### src/rtl/lsu_wb.sv
// Load/store unit: turns one byte/halfword/word request into a single
// Wishbone classic transfer and returns extended load data.
// Misaligned or illegal-size requests complete with an error and never
// touch the bus; a bus access that is not acknowledged within
// TIMEOUT_CYCLES strobe cycles is aborted with an error.
module lsu_wb #(
    parameter int unsigned TIMEOUT_CYCLES = 15
) (
    input  logic        clk_i,
    input  logic        rst_i,
    input  logic        req_i,
    input  logic        we_i,
    input  logic [1:0]  size_i,
    input  logic        unsigned_i,
    input  logic [31:0] addr_i,
    input  logic [31:0] wdata_i,
    output logic        busy_o,
    output logic        done_o,
    output logic        err_o,
    output logic [31:0] rdata_o,
    output logic        wb_stb_o,
    output logic        wb_we_o,
    output logic [3:0]  wb_sel_o,
    output logic [29:0] wb_adr_o,
    output logic [31:0] wb_dat_o,
    input  logic [31:0] wb_dat_i,
    input  logic        wb_ack_i
);

    // Four bits cover the default limit; wider limits get a wider counter.
    localparam int unsigned CNT_W = (TIMEOUT_CYCLES > 15) ? $clog2(TIMEOUT_CYCLES + 1) : 4;
    // Value the counter holds during the last permitted strobe cycle.
    localparam logic [CNT_W-1:0] CNT_LAST = CNT_W'(TIMEOUT_CYCLES - 1);

    typedef enum logic [1:0] {
        S_IDLE = 2'd0,
        S_BUS  = 2'd1,
        S_RESP = 2'd2
    } state_t;

    state_t           state_q, state_d;
    logic             we_q, we_d;
    logic [1:0]       size_q, size_d;
    logic             uns_q, uns_d;
    logic [31:0]      addr_q, addr_d;
    logic [31:0]      wdata_q, wdata_d;
    logic [CNT_W-1:0] cnt_q, cnt_d;
    logic             err_q, err_d;
    logic [31:0]      rdata_q, rdata_d;

    logic             req_legal;
    logic [3:0]       sel;
    logic [31:0]      wdat_lanes;
    logic [7:0]       rd_byte;
    logic [15:0]      rd_half;
    logic [31:0]      load_ext;
    logic             in_bus;

    // Legality of the incoming request: known size and natural alignment.
    always_comb begin
        req_legal = 1'b0;
        case (size_i)
            2'b00:   req_legal = 1'b1;
            2'b01:   req_legal = ~addr_i[0];
            2'b10:   req_legal = (addr_i[1:0] == 2'b00);
            default: req_legal = 1'b0;
        endcase
    end

    // Byte selects and lane-replicated store data from the latched request.
    always_comb begin
        sel        = 4'b1111;
        wdat_lanes = wdata_q;
        case (size_q)
            2'b00: begin
                sel        = 4'b0001 << addr_q[1:0];
                wdat_lanes = {4{wdata_q[7:0]}};
            end
            2'b01: begin
                sel        = addr_q[1] ? 4'b1100 : 4'b0011;
                wdat_lanes = {2{wdata_q[15:0]}};
            end
            default: begin
                sel        = 4'b1111;
                wdat_lanes = wdata_q;
            end
        endcase
    end

    // Pick the addressed lane out of the read word and extend it.
    always_comb begin
        rd_byte  = wb_dat_i[{addr_q[1:0], 3'b000} +: 8];
        rd_half  = addr_q[1] ? wb_dat_i[31:16] : wb_dat_i[15:0];
        load_ext = wb_dat_i;
        case (size_q)
            2'b00:   load_ext = {{24{~uns_q & rd_byte[7]}}, rd_byte};
            2'b01:   load_ext = {{16{~uns_q & rd_half[15]}}, rd_half};
            default: load_ext = wb_dat_i;
        endcase
    end

    // Next-state logic: accept in IDLE, wait for ack or timeout in BUS,
    // report for one cycle in RESP.
    always_comb begin
        state_d = state_q;
        we_d    = we_q;
        size_d  = size_q;
        uns_d   = uns_q;
        addr_d  = addr_q;
        wdata_d = wdata_q;
        cnt_d   = cnt_q;
        err_d   = err_q;
        rdata_d = rdata_q;
        case (state_q)
            S_IDLE: begin
                cnt_d = '0;
                if (req_i) begin
                    we_d    = we_i;
                    size_d  = size_i;
                    uns_d   = unsigned_i;
                    addr_d  = addr_i;
                    wdata_d = wdata_i;
                    err_d   = ~req_legal;
                    state_d = req_legal ? S_BUS : S_RESP;
                end
            end
            S_BUS: begin
                // An ack in the final permitted cycle still wins over timeout.
                if (wb_ack_i) begin
                    err_d   = 1'b0;
                    state_d = S_RESP;
                    if (!we_q) begin
                        rdata_d = load_ext;
                    end
                end else if (cnt_q == CNT_LAST) begin
                    err_d   = 1'b1;
                    state_d = S_RESP;
                end else begin
                    cnt_d = cnt_q + CNT_W'(1);
                end
            end
            S_RESP: begin
                cnt_d   = '0;
                state_d = S_IDLE;
            end
            default: begin
                state_d = S_IDLE;
            end
        endcase
    end

    // State and datapath registers; reset drops any transfer in flight.
    always_ff @(posedge clk_i or negedge rst_i) begin
        if (!rst_i) begin
            state_q <= S_IDLE;
            we_q    <= 1'b0;
            size_q  <= 2'b00;
            uns_q   <= 1'b0;
            addr_q  <= '0;
            wdata_q <= '0;
            cnt_q   <= '0;
            err_q   <= 1'b0;
            rdata_q <= '0;
        end else begin
            state_q <= state_d;
            we_q    <= we_d;
            size_q  <= size_d;
            uns_q   <= uns_d;
            addr_q  <= addr_d;
            wdata_q <= wdata_d;
            cnt_q   <= cnt_d;
            err_q   <= err_d;
            rdata_q <= rdata_d;
        end
    end

    // Outputs decoded from state; bus signals are zero outside BUS.
    always_comb begin
        in_bus   = (state_q == S_BUS);
        busy_o   = in_bus;
        wb_stb_o = in_bus;
        wb_we_o  = in_bus & we_q;
        wb_sel_o = in_bus ? sel : 4'b0000;
        wb_adr_o = in_bus ? addr_q[31:2] : 30'd0;
        wb_dat_o = (in_bus && we_q) ? wdat_lanes : 32'd0;
        done_o   = (state_q == S_RESP);
        err_o    = (state_q == S_RESP) & err_q;
        rdata_o  = rdata_q;
    end

endmodule

### config.mk
export PLATFORM = asap7
export DESIGN_NAME = lsu_wb
export DESIGN_NICKNAME = d
export VERILOG_FILES = /design/src/rtl/lsu_wb.sv
export SDC_FILE = /design/constraint.sdc
export NUM_CORES = 1
export LEC_CHECK = 0
export ABC_AREA = 1
export BUFFER_PORTS_ARGS = -buffer_cell BUFx2_ASAP7_75t_R
export CORE_MARGIN = 1
export CORE_UTILIZATION = 59
export CORNER = TC
export CTS_BUF_LIST = BUFx4_ASAP7_75t_R BUFx8_ASAP7_75t_R
export CTS_CLUSTER_DIAMETER = 40
export DETAILED_ROUTE_END_ITERATION = 12
export PLACE_DENSITY = 0.95
export SYNTH_ARGS = -nofsm -noshare
export SYNTH_HDL_FRONTEND = slang
export SYNTH_SLANG_ARGS = --single-unit
export TNS_END_PERCENT = 100
### constraint.sdc
# times in ps, capacitances in fF
create_clock -name clk_i -period 660 [get_ports clk_i]
set_input_delay 198 -clock clk_i [delete_from_list [all_inputs] [get_ports clk_i]]
set_output_delay 198 -clock clk_i [all_outputs]
set_load 0.5 [all_outputs]
Word level (Yosys, flattened, before mapping)
Index checks and enable logic that the tools add are counted.
W data, S select, Z words.
- bitwise gates (word level): 8
- muxes and demuxes: 21
- add/sub/neg operators: 1
- shifts and indexed selects: 2
- reductions and logical operators: 13
- equal/unequal tests: 10
- operators with widths (cell ; number):
    $pmux W32 S2 ; 2
    $mux W32 ; 1
    $shiftx A32 B6 Y8 ; 1
    $mux W30 ; 1
    $mux W16 ; 1
    $mux W4 ; 4
    $pmux W4 S2 ; 2
    $reduce_and A3 Y1 ; 3
    $logic_not A2 Y1 ; 4
    $mux W2 ; 4
    $eq A2 B1 Y1 const B ; 3
    $ne A2 B2 Y1 const B ; 3
    $add A4 B1 Y4 const B ; 1
    $and A1 B1 Y1 ; 4
    $eq A2 B2 Y1 const B ; 2
    $eq A4 B4 Y1 const B ; 1
    $not A1 Y1 ; 4
    $pmux W2 S2 ; 1
    $reduce_and A2 Y1 ; 2
    $reduce_bool A2 Y1 ; 2
    $shl A1 B2 Y4 const A ; 1
    $mux W1 ; 3
    $ne A3 B1 Y1 const B ; 1
    $pmux W1 S3 ; 1
    3 further kinds ; 3
- logic and storage cells: 64
- bits of input ports: 104
- register bits: 107

Longest topological paths before layout
Gate-level depths: netlist of run 1.
- depth in word-level cells: 5
- gate-level depth with buffers: 8
- gate-level depth less buffers: 7

Least setup slack after synthesis of run 1
No wires, ideal clock.
- path type: register -> output
- from: reg state_q[0]
- to: out wb_dat_o[16]
- data required time: 462.0 ps
- stages on the path, launching flop included: 7
- path buffers: 2
- setup slack: 233.3 ps
- arrival: 228.7 ps
- cells stage by stage: DFFASRHQNx1 INVx2 NAND2x1 BUFx3 NOR2x1 BUFx2 AND2x2
- longest elaborated chain between the ends: 3
- RTL lines (element ; RTL line ; text):
    start, declared ; 41 ; state_t state_q, state_d;
    start signal, assigned ; 165 ; state_q <= state_d;
    $eq A2 B1 Y1 ; 179 ; in_bus = (state_q == S_BUS);
    $logic_and A1 B1 Y1 ; 185 ; wb_dat_o = (in_bus && we_q) ? wdat_lanes : 32'd0;
    $mux W32 ; 185 ;
    end, declared ; 25 ; output logic [31:0] wb_dat_o,
Every way passes these cells.

Worst setup path in the final report of run 1
- from: reg size_q[0]
- to: out wb_dat_o[9]
- longest elaborated chain between the ends: 3
- RTL lines (element ; RTL line ; text):
    start, declared ; 43 ; logic [1:0] size_q, size_d;
    start signal, assigned ; 167 ; size_q <= size_d;
    $eq A2 B1 Y1 or $logic_not A2 Y1 (tied branches) ; 74 ; case (size_q)
    $pmux W32 S2 (*) ; 74 ;
    $mux W32 (*) ; 185 ;
Every way passes the cells marked *; elsewhere a longest branch is shown, timed or not.

==> results of run 1 <==
==> placed cells by master, fill, tap and decap left out, drive strengths merged, types with 5 or more instances in the layout <==
cell type / instances
BUF: 221
NOR2: 144
DFFASRHQN: 107
TIEHI: 107
AO21: 92
INV: 90
AOI21: 75
AND2: 47
OA21: 18
NAND2: 17
AND3: 14
OAI21: 11
AOI211: 8
OR3: 7
AO22: 5
==> area by class of cell <==
class	instances	share of cell area
tie cells	107	0.04187
clock inverters	5	0.006130
inverters	86	0.03456
repair buffers	212	0.1402
flip-flops and latches	107	0.3629
multi-input cells	442	0.3827
clock buffers	9	0.008217
well taps	90	0.02348
==> sequential cells by signal, indices dropped and copies added, names as in the netlist <==
| signal | count |
|---|---|
| we_q | 1 |
| state_q | 2 |
| cnt_q | 4 |
| uns_q | 1 |
| err_q | 1 |
| rdata_o | 32 |
| size_q | 2 |
| addr_q | 32 |
| wdata_q | 32 |
==> critical path, stage by stage (launching register included) <==
cell         delay, ps
DFFASRHQNx1        101
NAND2x2             62
INVx1               75
NOR2x1              21
OA21x2              26
BUFx2               18
==> report_power, final <==
part           internal [µW]  switching (µW)
Sequential               317            87.6
Clock                   29.2            65.0
Combinational            209             255
==> through the flow <==
step                      instances  total power (µW)  hold WS (ps)  setup slack (ps)
after floorplan                 787             791.6         69.19             233.3
after global routing           1058             998.8         70.52             73.96
after global placement         1044             862.8         70.39             169.0
after CTS                      1058             963.0         69.40             87.29
after detailed placement       1044             872.0         71.01             166.9
final                          1058             963.6         68.74             87.41
==> metal layers <==
layer  GRT usage  vias to the layer above  share of wire
M6             0                        0              0
M2        0.2621                     3643           0.32
M1             -                     2622              -
M4       0.06017                      117           0.16
M5       0.03811                        0          0.048
M7             0                        -              0
M3        0.2268                      607           0.47
==> how the worst max path moves through the flow <==
| stage | from | end | slack [ps] | cells past startpoint |
|---|---|---|---|---|
| 6_report | size_q[0] | wb_dat_o[9] | 87 | 5 |
| 3_3_place_gp | size_q[0] | wb_dat_o[9] | 169 | 5 |
| 5_1_grt | size_q[0] | wb_dat_o[15] | 74 | 5 |
| 4_1_cts | size_q[0] | wb_dat_o[15] | 87 | 5 |
| 3_5_place_dp | size_q[0] | wb_dat_o[15] | 167 | 5 |
| 2_1_floorplan | state_q[0] | wb_dat_o[16] | 233 | 6 |
==> cells by family after synthesis <==
logic type,Yosys count,synth area share
buffers and inverters,131,0.08511
AND/OR/NAND/NOR,231,0.2252
XOR/XNOR,1,0.001760
flip-flops,107,0.4450
other,1,0.0004799
AO/OA/AOI/OAI,210,0.2424
==> key figures, run 1 <==
Timing
  • Slew Limit Fails: 0
  • Tcrit/Tclk final: 0.8676
  • Max Clock Skew: 5.359 ps
  • Fmax: 1746 MHz
  • Actual slew at the worst max-slew pin: 216.9 ps
  • RSZ-0062 raised after global routing: no
  • Fin. Hold Viols: 0
  • Slew Limit Headroom: 0.3222
  • Final setup viols: 0
  • Post-Route Setup TNS: 0 ps
  • Min Tclk post-route: 572.6 ps

Finish
  • Sequential cell area: 40.56 µm²
  • Diodes inserted: 0
  • Final Core Density: 0.7440
  • Finished Cell Area: 111.8 µm²
  • Number of fillers in the final layout: 743
  • Multi-input logic area: 42.78 µm²
  • Final net count: 1069
  • Share of cells above drive strength 1: 0.3099
  • P&R area growth vs syn: 22.65%

Setup path
  • WS Path Type: flip-flop to output port
  • WP data arrival: 375 ps
  • Worst-case reg-to-reg path depth: 8
  • Worst R2R Start: state_q[0]
  • Crit end category: output port
  • FF-to-FF setup slack: 209 ps
  • FF-to-FF End: rdata_o[27]
  • Worst EP required: 462 ps
  • CP startpoint kind: flip-flop
  • Critical path peak fanout: 14

Synth
  • Top cells by count, synth: NOR2x1 (142), DFFASRHQNx1 (107), AO21x1 (92)
  • Largest area contributor in the netlist: DFFASRHQNx1
  • Seq cells post-synth: 107
  • Synthesized cell area: 91.14 µm²
  • Ranking of synthesized cells by area: DFFASRHQNx1 (45%), NOR2x1 (14%), AOI21x1 (9.6%)
  • Count leader, synth: NOR2x1
  • Top FF cell, synth: DFFASRHQNx1
  • Number of distinct library cells after synthesis: 27
  • Syn Area/Cell: 0.1338 µm²
  • Synth warn: 1
  • Async set or reset register ratio after synthesis: 1.000
  • Mapped Cells: 681
  • Area fraction of the dominant cell type after synthesis: 0.4450
  • Sequential share of the synthesized area: 0.4450

Detailed routing
  • Wl on M2: 636 µm
  • Via density per instance: 6.606
  • ANT nets after route: 0
  • Final WL: 2.018 mm
  • M4 WL post-DR: 331 µm
  • TritonRoute pass-1 iters: 4
  • Detailed-route via count: 6989
  • Number of DRC markers in iteration 0: 185
  • WL M3: 952 µm
  • Residual DRC: 0
  • Avg WL per Cell: 1.907 µm

CTS
  • CTS tree: built
  • Clock H-tree levels: 3
  • Later-pin clock latency in the skew report: 68 ps
  • Clk root buf: BUFx4
  • Post-CTS resize count: 0
  • Clock Tree Buf Depth: 2
  • Inserted Clock Buffers: 9
  • Hold_buf cts: 0
  • Reg clk slew, reported paths: 31 ps
  • Clock Sinks: 107
  • Post-CTS Setup Bufs: 0

Global route
  • All-Layer GR Usage: 0.1188
  • Number of global-route vias before repair: 6412
  • Largest net degree at the start of global routing: 100
  • GR Overflow Total: 0
  • Global-route wire length before repair: 3.178 mm

Outcome
  • Outcome: complete, no violations

Floorplan
  • Core footprint: 150.2 µm²
  • Die X: 14.43 µm
  • Initial core utilization: 0.6066
  • Row count: 45
  • Die Ht: 14.43 µm
  • Ports: 207
  • Die area: 208.2 µm²

Power
  • Power per cell area: 8620 mW/mm²
  • Peak VDD IR: 2.753 mV
  • Lkg Pwr: 0.07608 µW

Placement
  • Area post-placement: 110.2 µm²
  • Routability cong.: 0.5942
  • DP HPWL: 1.553 mm
  • IO buf count: 206

Hold path
  • Hold Crit Depth: 2
  • Hold path endpoint: rdata_o[17]
  • Worst hold start: rdata_o[17]
  • Min-Delay Path Class: flip-flop to flip-flop

Run
  • Number of max-cap violations: 0
No activity file was read; power rests on OpenSTA's default activity.
==> run 2: changes to the inputs <==
--- a/config.mk
+++ b/config.mk
@@ -7,13 +7,14 @@
 export LEC_CHECK = 0
 export ABC_AREA = 1
 export BUFFER_PORTS_ARGS = -buffer_cell BUFx2_ASAP7_75t_R
+export CORE_ASPECT_RATIO = 1.25
 export CORE_MARGIN = 1
-export CORE_UTILIZATION = 59
+export CORE_UTILIZATION = 55
 export CORNER = TC
 export CTS_BUF_LIST = BUFx4_ASAP7_75t_R BUFx8_ASAP7_75t_R
 export CTS_CLUSTER_DIAMETER = 40
 export DETAILED_ROUTE_END_ITERATION = 12
-export PLACE_DENSITY = 0.95
+export PLACE_DENSITY = 0.92
 export SYNTH_ARGS = -nofsm -noshare
 export SYNTH_HDL_FRONTEND = slang
 export SYNTH_SLANG_ARGS = --single-unit
==> constraint.sdc (replaced) <==
# times in ps, capacitances in fF
create_clock -name clk_i -period 570 [get_ports clk_i]
set_input_delay 171 -clock clk_i [delete_from_list [all_inputs] [get_ports clk_i]]
set_output_delay 171 -clock clk_i [all_outputs]
set_load 0.5 [all_outputs]
==> key figures, run 2 (synthesized netlist as in run 1, its figures left out) <==
Setup path
  • Slowest CP cell: DFFASRHQNx1
  • Crit path cell chain: NAND2x2 > INVx1 > NOR2x1 > OA21x2 > BUFx2
  • Crit end category: output port
  • WP data arrival: 387 ps (+12 ps)
  • Worst EP required: 399 ps (-63 ps)
  • Critical path peak fanout: 14 (unchanged)
  • Worst setup path startpoint: size_q[0]
  • WS Path Type: flip-flop to output port
  • CP startpoint kind: flip-flop
  • Worst R2R Start: state_q[0]
  • CP max stage delay: 102 ps (+2 ps)

CTS
  • Post-CTS resize count: 0 (unchanged)
  • Clk root buf: BUFx4
  • CTS tree: built
  • Hold_buf cts: 0 (unchanged)
  • Clock Tree Buf Depth: 2 (unchanged)
  • Inserted Clock Buffers: 9 (unchanged)
  • Clock Sinks: 107 (unchanged)
  • Later-pin clock latency in the skew report: 69 ps (about the same)
  • Post-CTS Setup Bufs: 0 (unchanged)
  • Clock H-tree levels: 3 (unchanged)
  • Reg clk slew, reported paths: 34 ps (+3 ps)

Global route
  • Global-route wire length before repair: 3.173 mm (-0.16%)
  • Largest net degree at the start of global routing: 69 (-31%)
  • Number of global-route vias before repair: 6490 (+1.2%)
  • All-Layer GR Usage: 0.1129 (-0.005820)
  • GR Overflow Total: 0 (unchanged)

Timing
  • Max Clock Skew: 5.824 ps (+0.4649 ps)
  • Setup slack after layout: 12.32 ps (-75.09 ps)
  • Tcrit/Tclk final: 0.9784
  • Hold_ws: 68.42 ps (-0.3207 ps)
  • Min Tclk post-route: 557.7 ps
  • RSZ-0062 raised after global routing: no
  • Slew Limit Fails: 0 (unchanged)
  • Actual slew at the worst max-slew pin: 264.9 ps (+48.02 ps)
  • Final setup viols: 0 (unchanged)
  • Post-Route Setup TNS: 0 ps (unchanged)
  • Slew Limit Headroom: 0.1721 (-0.1501)
  • Fin. Hold Viols: 0 (unchanged)
  • Fmax: 1793 MHz

Finish
  • Diodes inserted: 0 (unchanged)
  • Final net count: 1069 (unchanged)
  • Share of cells above drive strength 1: 0.3113 (+0.001423)
  • Most common cell after layout, fill and taps aside: BUFx2
  • Most frequent cells in the layout: BUFx2 (205), NOR2x1 (142), DFFASRHQNx1 (107), TIEHIx1 (107), AO21x1 (92)
  • P&R area growth vs syn: 23.48%
  • Post-route insts no fill: 1076 (+1.7%)

Detailed routing
  • TritonRoute pass-1 iters: 3 (-1)
  • ANT nets after route: 0 (unchanged)
  • Residual DRC: 0 (unchanged)
  • Detailed-route via count: 6811 (-2.5%)
  • Number of DRC markers in iteration 0: 165 (-11%)
  • Via density per instance: 6.330 (-4.2%)
  • Final WL: 2.014 mm (-0.20%)
  • Avg WL per Cell: 1.872 µm (-1.9%)

Power
  • Switching share of power: 0.4256 (+0.002191)
  • Net switching power: 479.5 µW (+18%)
  • Clk pwr share: 0.106 (+0.008)
  • Peak VDD IR: 2.643 mV (-4.0%)
  • Power per cell area: 10010 mW/mm² (+16%)
  • Internal power: 646.9 µW (+16%)
  • Comb pwr share: 0.478 (-0.005)
  • Sequential share of power: 0.416 (-0.004)
  • Lkg Pwr: 0.07691 µW (+1.1%)

Floorplan
  • Row count: 53 (+18%)
  • Core footprint: 163.8 µm² (+9.0%)
  • Die X: 13.51 µm (-6.3%)
  • Die area: 221.5 µm² (+6.4%)
  • Ports: 207 (unchanged)
  • Die Ht: 16.39 µm (+14%)
  • Initial core utilization: 0.5563 (-0.05026)

Placement
  • IO buf count: 206 (unchanged)
  • Routability cong.: 0.5556 (-6.5%)
  • DP HPWL: 1.565 mm (+0.81%)
  • Post-Place Setup Slack: 96.47 ps (-70.40 ps)
  • Inst Count DP: 1060 (+1.5%)

Run
  • Number of max-cap violations: 0 (unchanged)

Hold path
  • Worst hold start: rdata_o[28]
  • Min-Delay Path Class: flip-flop to flip-flop

Outcome
  • Outcome: complete, no violations
==> run 2: worst max-delay path, delay by kind of cell, from the launching register on <==
family,cells,cell delay [ps]
AOI/OAI and AO/OA,1,27
DFF,1,102
buffers and inverters,2,97
and+or+nand+nor,2,88
==> run 2: path summary, 6_finish.rpt <==
kind | depth (start not counted) | to | slack (ps)
max | 5 | wb_dat_o[8] | 12
min | 2 | rdata_o[28] | 68
max reg2reg | 8 | rdata_o[14] | 131
min reg2reg | 2 | rdata_o[28] | 68
max in group asynchronous | 2 | addr_q[5] | 318
min in group asynchronous | 1 | wdata_q[18] | 118
==> run 2: area by class of cell <==
class	count	area (µm²)
multi-input combinational	442	42.78
inverter	86	3.864
clock buffer	9	0.9185
clock inverter	7	0.7436
tap	106	3.091
sequential	107	40.56
tie	107	4.680
timing repair buffer	212	15.91
fill	899	51.28
==> run 2: metrics by stage <==
step | total power (µW) | utilization | instance area, µm²
after detailed placement | 1014 | 0.6768 | 110.9
after global routing | 1167 | 0.6870 | 112.5
after global placement | 1005 | 0.6768 | 110.9
final | 1126 | 0.6870 | 112.5
after CTS | 1127 | 0.6870 | 112.5
after floorplan | 916.6 | - | 95.78
==> run 2: layer usage <==
metal / track usage / routed length (µm) / part of all wire
M2: 0.2344 / 637 / 0.32
M4: 0.04823 / 281 / 0.14
M7: 0 / 0 / 0
M3: 0.2255 / 958 / 0.48
M6: 0 / 0 / 0
M5: 0.05008 / 135 / 0.067
==> run 2: power groups by stage <==
stage                     clock network, µW  registers, µW  logic [µW]
after CTS                               120            468         539
after floorplan                           0            449         468
after global placement                    0            473         531
final                                   120            468         538
after global routing                    125            475         567
after detailed placement                  0            475         538
==> run 3: changes to the inputs <==
--- a/config.mk
+++ b/config.mk
@@ -14,6 +14,7 @@
 export CTS_BUF_LIST = BUFx4_ASAP7_75t_R BUFx8_ASAP7_75t_R
 export CTS_CLUSTER_DIAMETER = 40
 export DETAILED_ROUTE_END_ITERATION = 12
+export GPL_TIMING_DRIVEN = 0
 export PLACE_DENSITY = 0.92
 export SYNTH_ARGS = -nofsm -noshare
 export SYNTH_HDL_FRONTEND = slang
==> key figures, run 3 (synthesized netlist as in run 1, its figures left out) <==
Global route
  • Number of global-route vias before repair: 6947 (+7.0%)
  • Largest net degree at the start of global routing: 42 (-39%)
  • GR Overflow Total: 0 (unchanged)
  • All-Layer GR Usage: 0.1223 (+0.009368)
  • Global-route wire length before repair: 3.397 mm (+7.1%)

CTS
  • Reg clk slew, reported paths: 32 ps (-2 ps)
  • Later-pin clock latency in the skew report: 68 ps (about the same)
  • Clock H-tree levels: 3 (unchanged)
  • Clock Sinks: 107 (unchanged)
  • Inserted Clock Buffers: 9 (unchanged)
  • Post-CTS Setup Bufs: 0 (unchanged)
  • Clock Tree Buf Depth: 2 (unchanged)
  • Hold_buf cts: 0 (unchanged)
  • CTS tree: built
  • Clk root buf: BUFx4
  • Post-CTS resize count: 0 (unchanged)

Timing
  • Tcrit/Tclk final: 0.9282 (-0.05015)
  • Post-Route Setup TNS: 0 ps (unchanged)
  • Max Clock Skew: 5.027 ps (-0.7971 ps)
  • Slew Limit Headroom: 0.6152 (+0.4430)
  • Slew Limit Fails: 0 (unchanged)
  • Fmax: 1890 MHz (+5.4%)
  • Fin. Hold Viols: 0 (unchanged)
  • Hold_ws: 68.65 ps (+0.2286 ps)
  • RSZ-0062 raised after global routing: no
  • Setup slack after layout: 40.91 ps (+28.58 ps)
  • Final setup viols: 0 (unchanged)
  • Min Tclk post-route: 529.1 ps (-28.58 ps)
  • Actual slew at the worst max-slew pin: 123.1 ps (-141.8 ps)

Setup path
  • Crit end category: output port
  • Crit path max-delay family: buffers and inverters
  • WS Path Type: flip-flop to output port
  • CP startpoint kind: flip-flop
  • Most frequent cell on the critical path: BUFx2
  • Slowest CP cell: DFFASRHQNx1
  • Worst EP required: 399 ps (about the same)
  • Crit path cell chain: INVx2 > NAND2x1 > BUFx3 > NOR2x1 > BUFx2 > AND2x2 > BUFx2
  • Worst Path Buf+Inv: 4 (+2)
  • Critical path peak fanout: 10 (-4)
  • CP max stage delay: 88 ps (-14 ps)
  • WP data arrival: 358 ps (-29 ps)

Finish
  • Number of fillers in the final layout: 891 (-0.89%)
  • Post-route insts no fill: 1117 (+3.8%)
  • Sequential cell area: 40.56 µm² (unchanged)
  • Final net count: 1110 (+3.8%)
  • Multi-input logic area: 42.78 µm² (unchanged)
  • Most common cell after layout, fill and taps aside: BUFx2
  • Share of cells above drive strength 1: 0.3393 (+0.02793)
  • P&R area growth vs syn: 27.56%
  • Most frequent cells in the layout: BUFx2 (236), NOR2x1 (142), DFFASRHQNx1 (107), TIEHIx1 (107), AO21x1 (92)
  • Diodes inserted: 0 (unchanged)

Detailed routing
  • Detailed-route via count: 7154 (+5.0%)
  • ANT nets after route: 0 (unchanged)
  • Via density per instance: 6.405 (+1.2%)
  • Number of DRC markers in iteration 0: 101 (-39%)
  • Final WL: 2.175 mm (+8.0%)
  • Residual DRC: 0 (unchanged)
  • Avg WL per Cell: 1.947 µm (+4.0%)
  • TritonRoute pass-1 iters: 3 (unchanged)

Floorplan
  • Die X: 13.51 µm (unchanged)
  • Core footprint: 163.8 µm² (unchanged)
  • Die area: 221.5 µm² (unchanged)
  • Ports: 207 (unchanged)
  • Initial core utilization: 0.5563 (unchanged)
  • Row count: 53 (unchanged)
  • Die Ht: 16.39 µm (unchanged)

Run
  • Number of max-cap violations: 0 (unchanged)

Placement
  • Routability cong.: 0.5905 (+6.3%)
  • DP HPWL: 1.776 mm (+14%)
  • IO buf count: 206 (unchanged)
  • Post-Place Setup Slack: 124.5 ps (+28.04 ps)
  • Inst Count DP: 1101 (+3.9%)

Power
  • Power per cell area: 10040 mW/mm² (+0.30%)
  • Overall power: 1167 µW (+3.6%)
  • Peak VDD IR: 2.454 mV (-7.2%)
  • Lkg Pwr: 0.08201 µW (+6.6%)

Outcome
  • Outcome: complete, no violations

Hold path
  • Min-Delay Path Class: flip-flop to flip-flop
## run 3: cell count changes in the layout (fill, tap and decap cells not counted)
cell     delta
BUFx24      +1
BUFx3       +7
BUFx16f     +1
INVx5       -1
BUFx4       +2
INVx8       -1
INVx2       +2
BUFx8       +1
INVx3       -1
BUFx10      -2
BUFx6f      +2
INVx6       -2
BUFx12f     +1
BUFx2      +31
## run 3: area by class of cell
cell class,count,area share
clock buffers,12,0.01116
multi-input cells,442,0.3679
inverters,86,0.03323
repair buffers,208,0.1358
plain buffers,45,0.03348
clock inverters,4,0.002634
well taps,106,0.02659
tie cells,107,0.04026
flip-flops and latches,107,0.3489
## run 3: through the flow
step	area [µm²]	util
2_1_floorplan	95.78	-
3_3_place_gp	113.9	0.6952
3_5_place_dp	114.7	0.6999
4_1_cts	116.3	0.7097
5_1_grt	116.3	0.7097
6_report	116.3	0.7097
## run 3: worst register-to-register path, delay by kind of cell, from the launching register on
kind	cells	stage delay (ps)
flip-flops	1	88
AND/OR/NAND/NOR	3	74
buffers and inverters	2	65
AO/OA/AOI/OAI	2	41
## run 3: routing by layer
metal / wire, µm / vias to the layer above / share of wire / track usage
M4: 266 / 132 / 0.12 / 0.04350
M3: 1115 / 543 / 0.51 / 0.2626
M2: 666 / 3773 / 0.31 / 0.2469
M5: 127 / 0 / 0.058 / 0.04575
M1: - / 2706 / - / -
M6: 0 / 0 / 0 / 0
M7: 0 / - / 0 / 0
## run 3: path summary, 6_finish.rpt
kind | to | depth (start not counted) | startpoint | slack [ps]
setup / recovery | wb_dat_o[22] | 7 | state_q[0] | 41
hold / removal | rdata_o[16] | 2 | rdata_o[16] | 69
setup reg to reg | rdata_o[14] | 7 | state_q[0] | 282
hold reg to reg | rdata_o[16] | 2 | rdata_o[16] | 69
max in group asynchronous | rdata_o[12] | 3 | rst_i | 340
min in group asynchronous | wdata_q[0] | 1 | rst_i | 108
## run 3: power by group
group / switching, µW / internal (µW)
clock: 72.4 / 43.5
sequential: 88.8 / 367
combinational: 321 / 274
total: 483 / 684
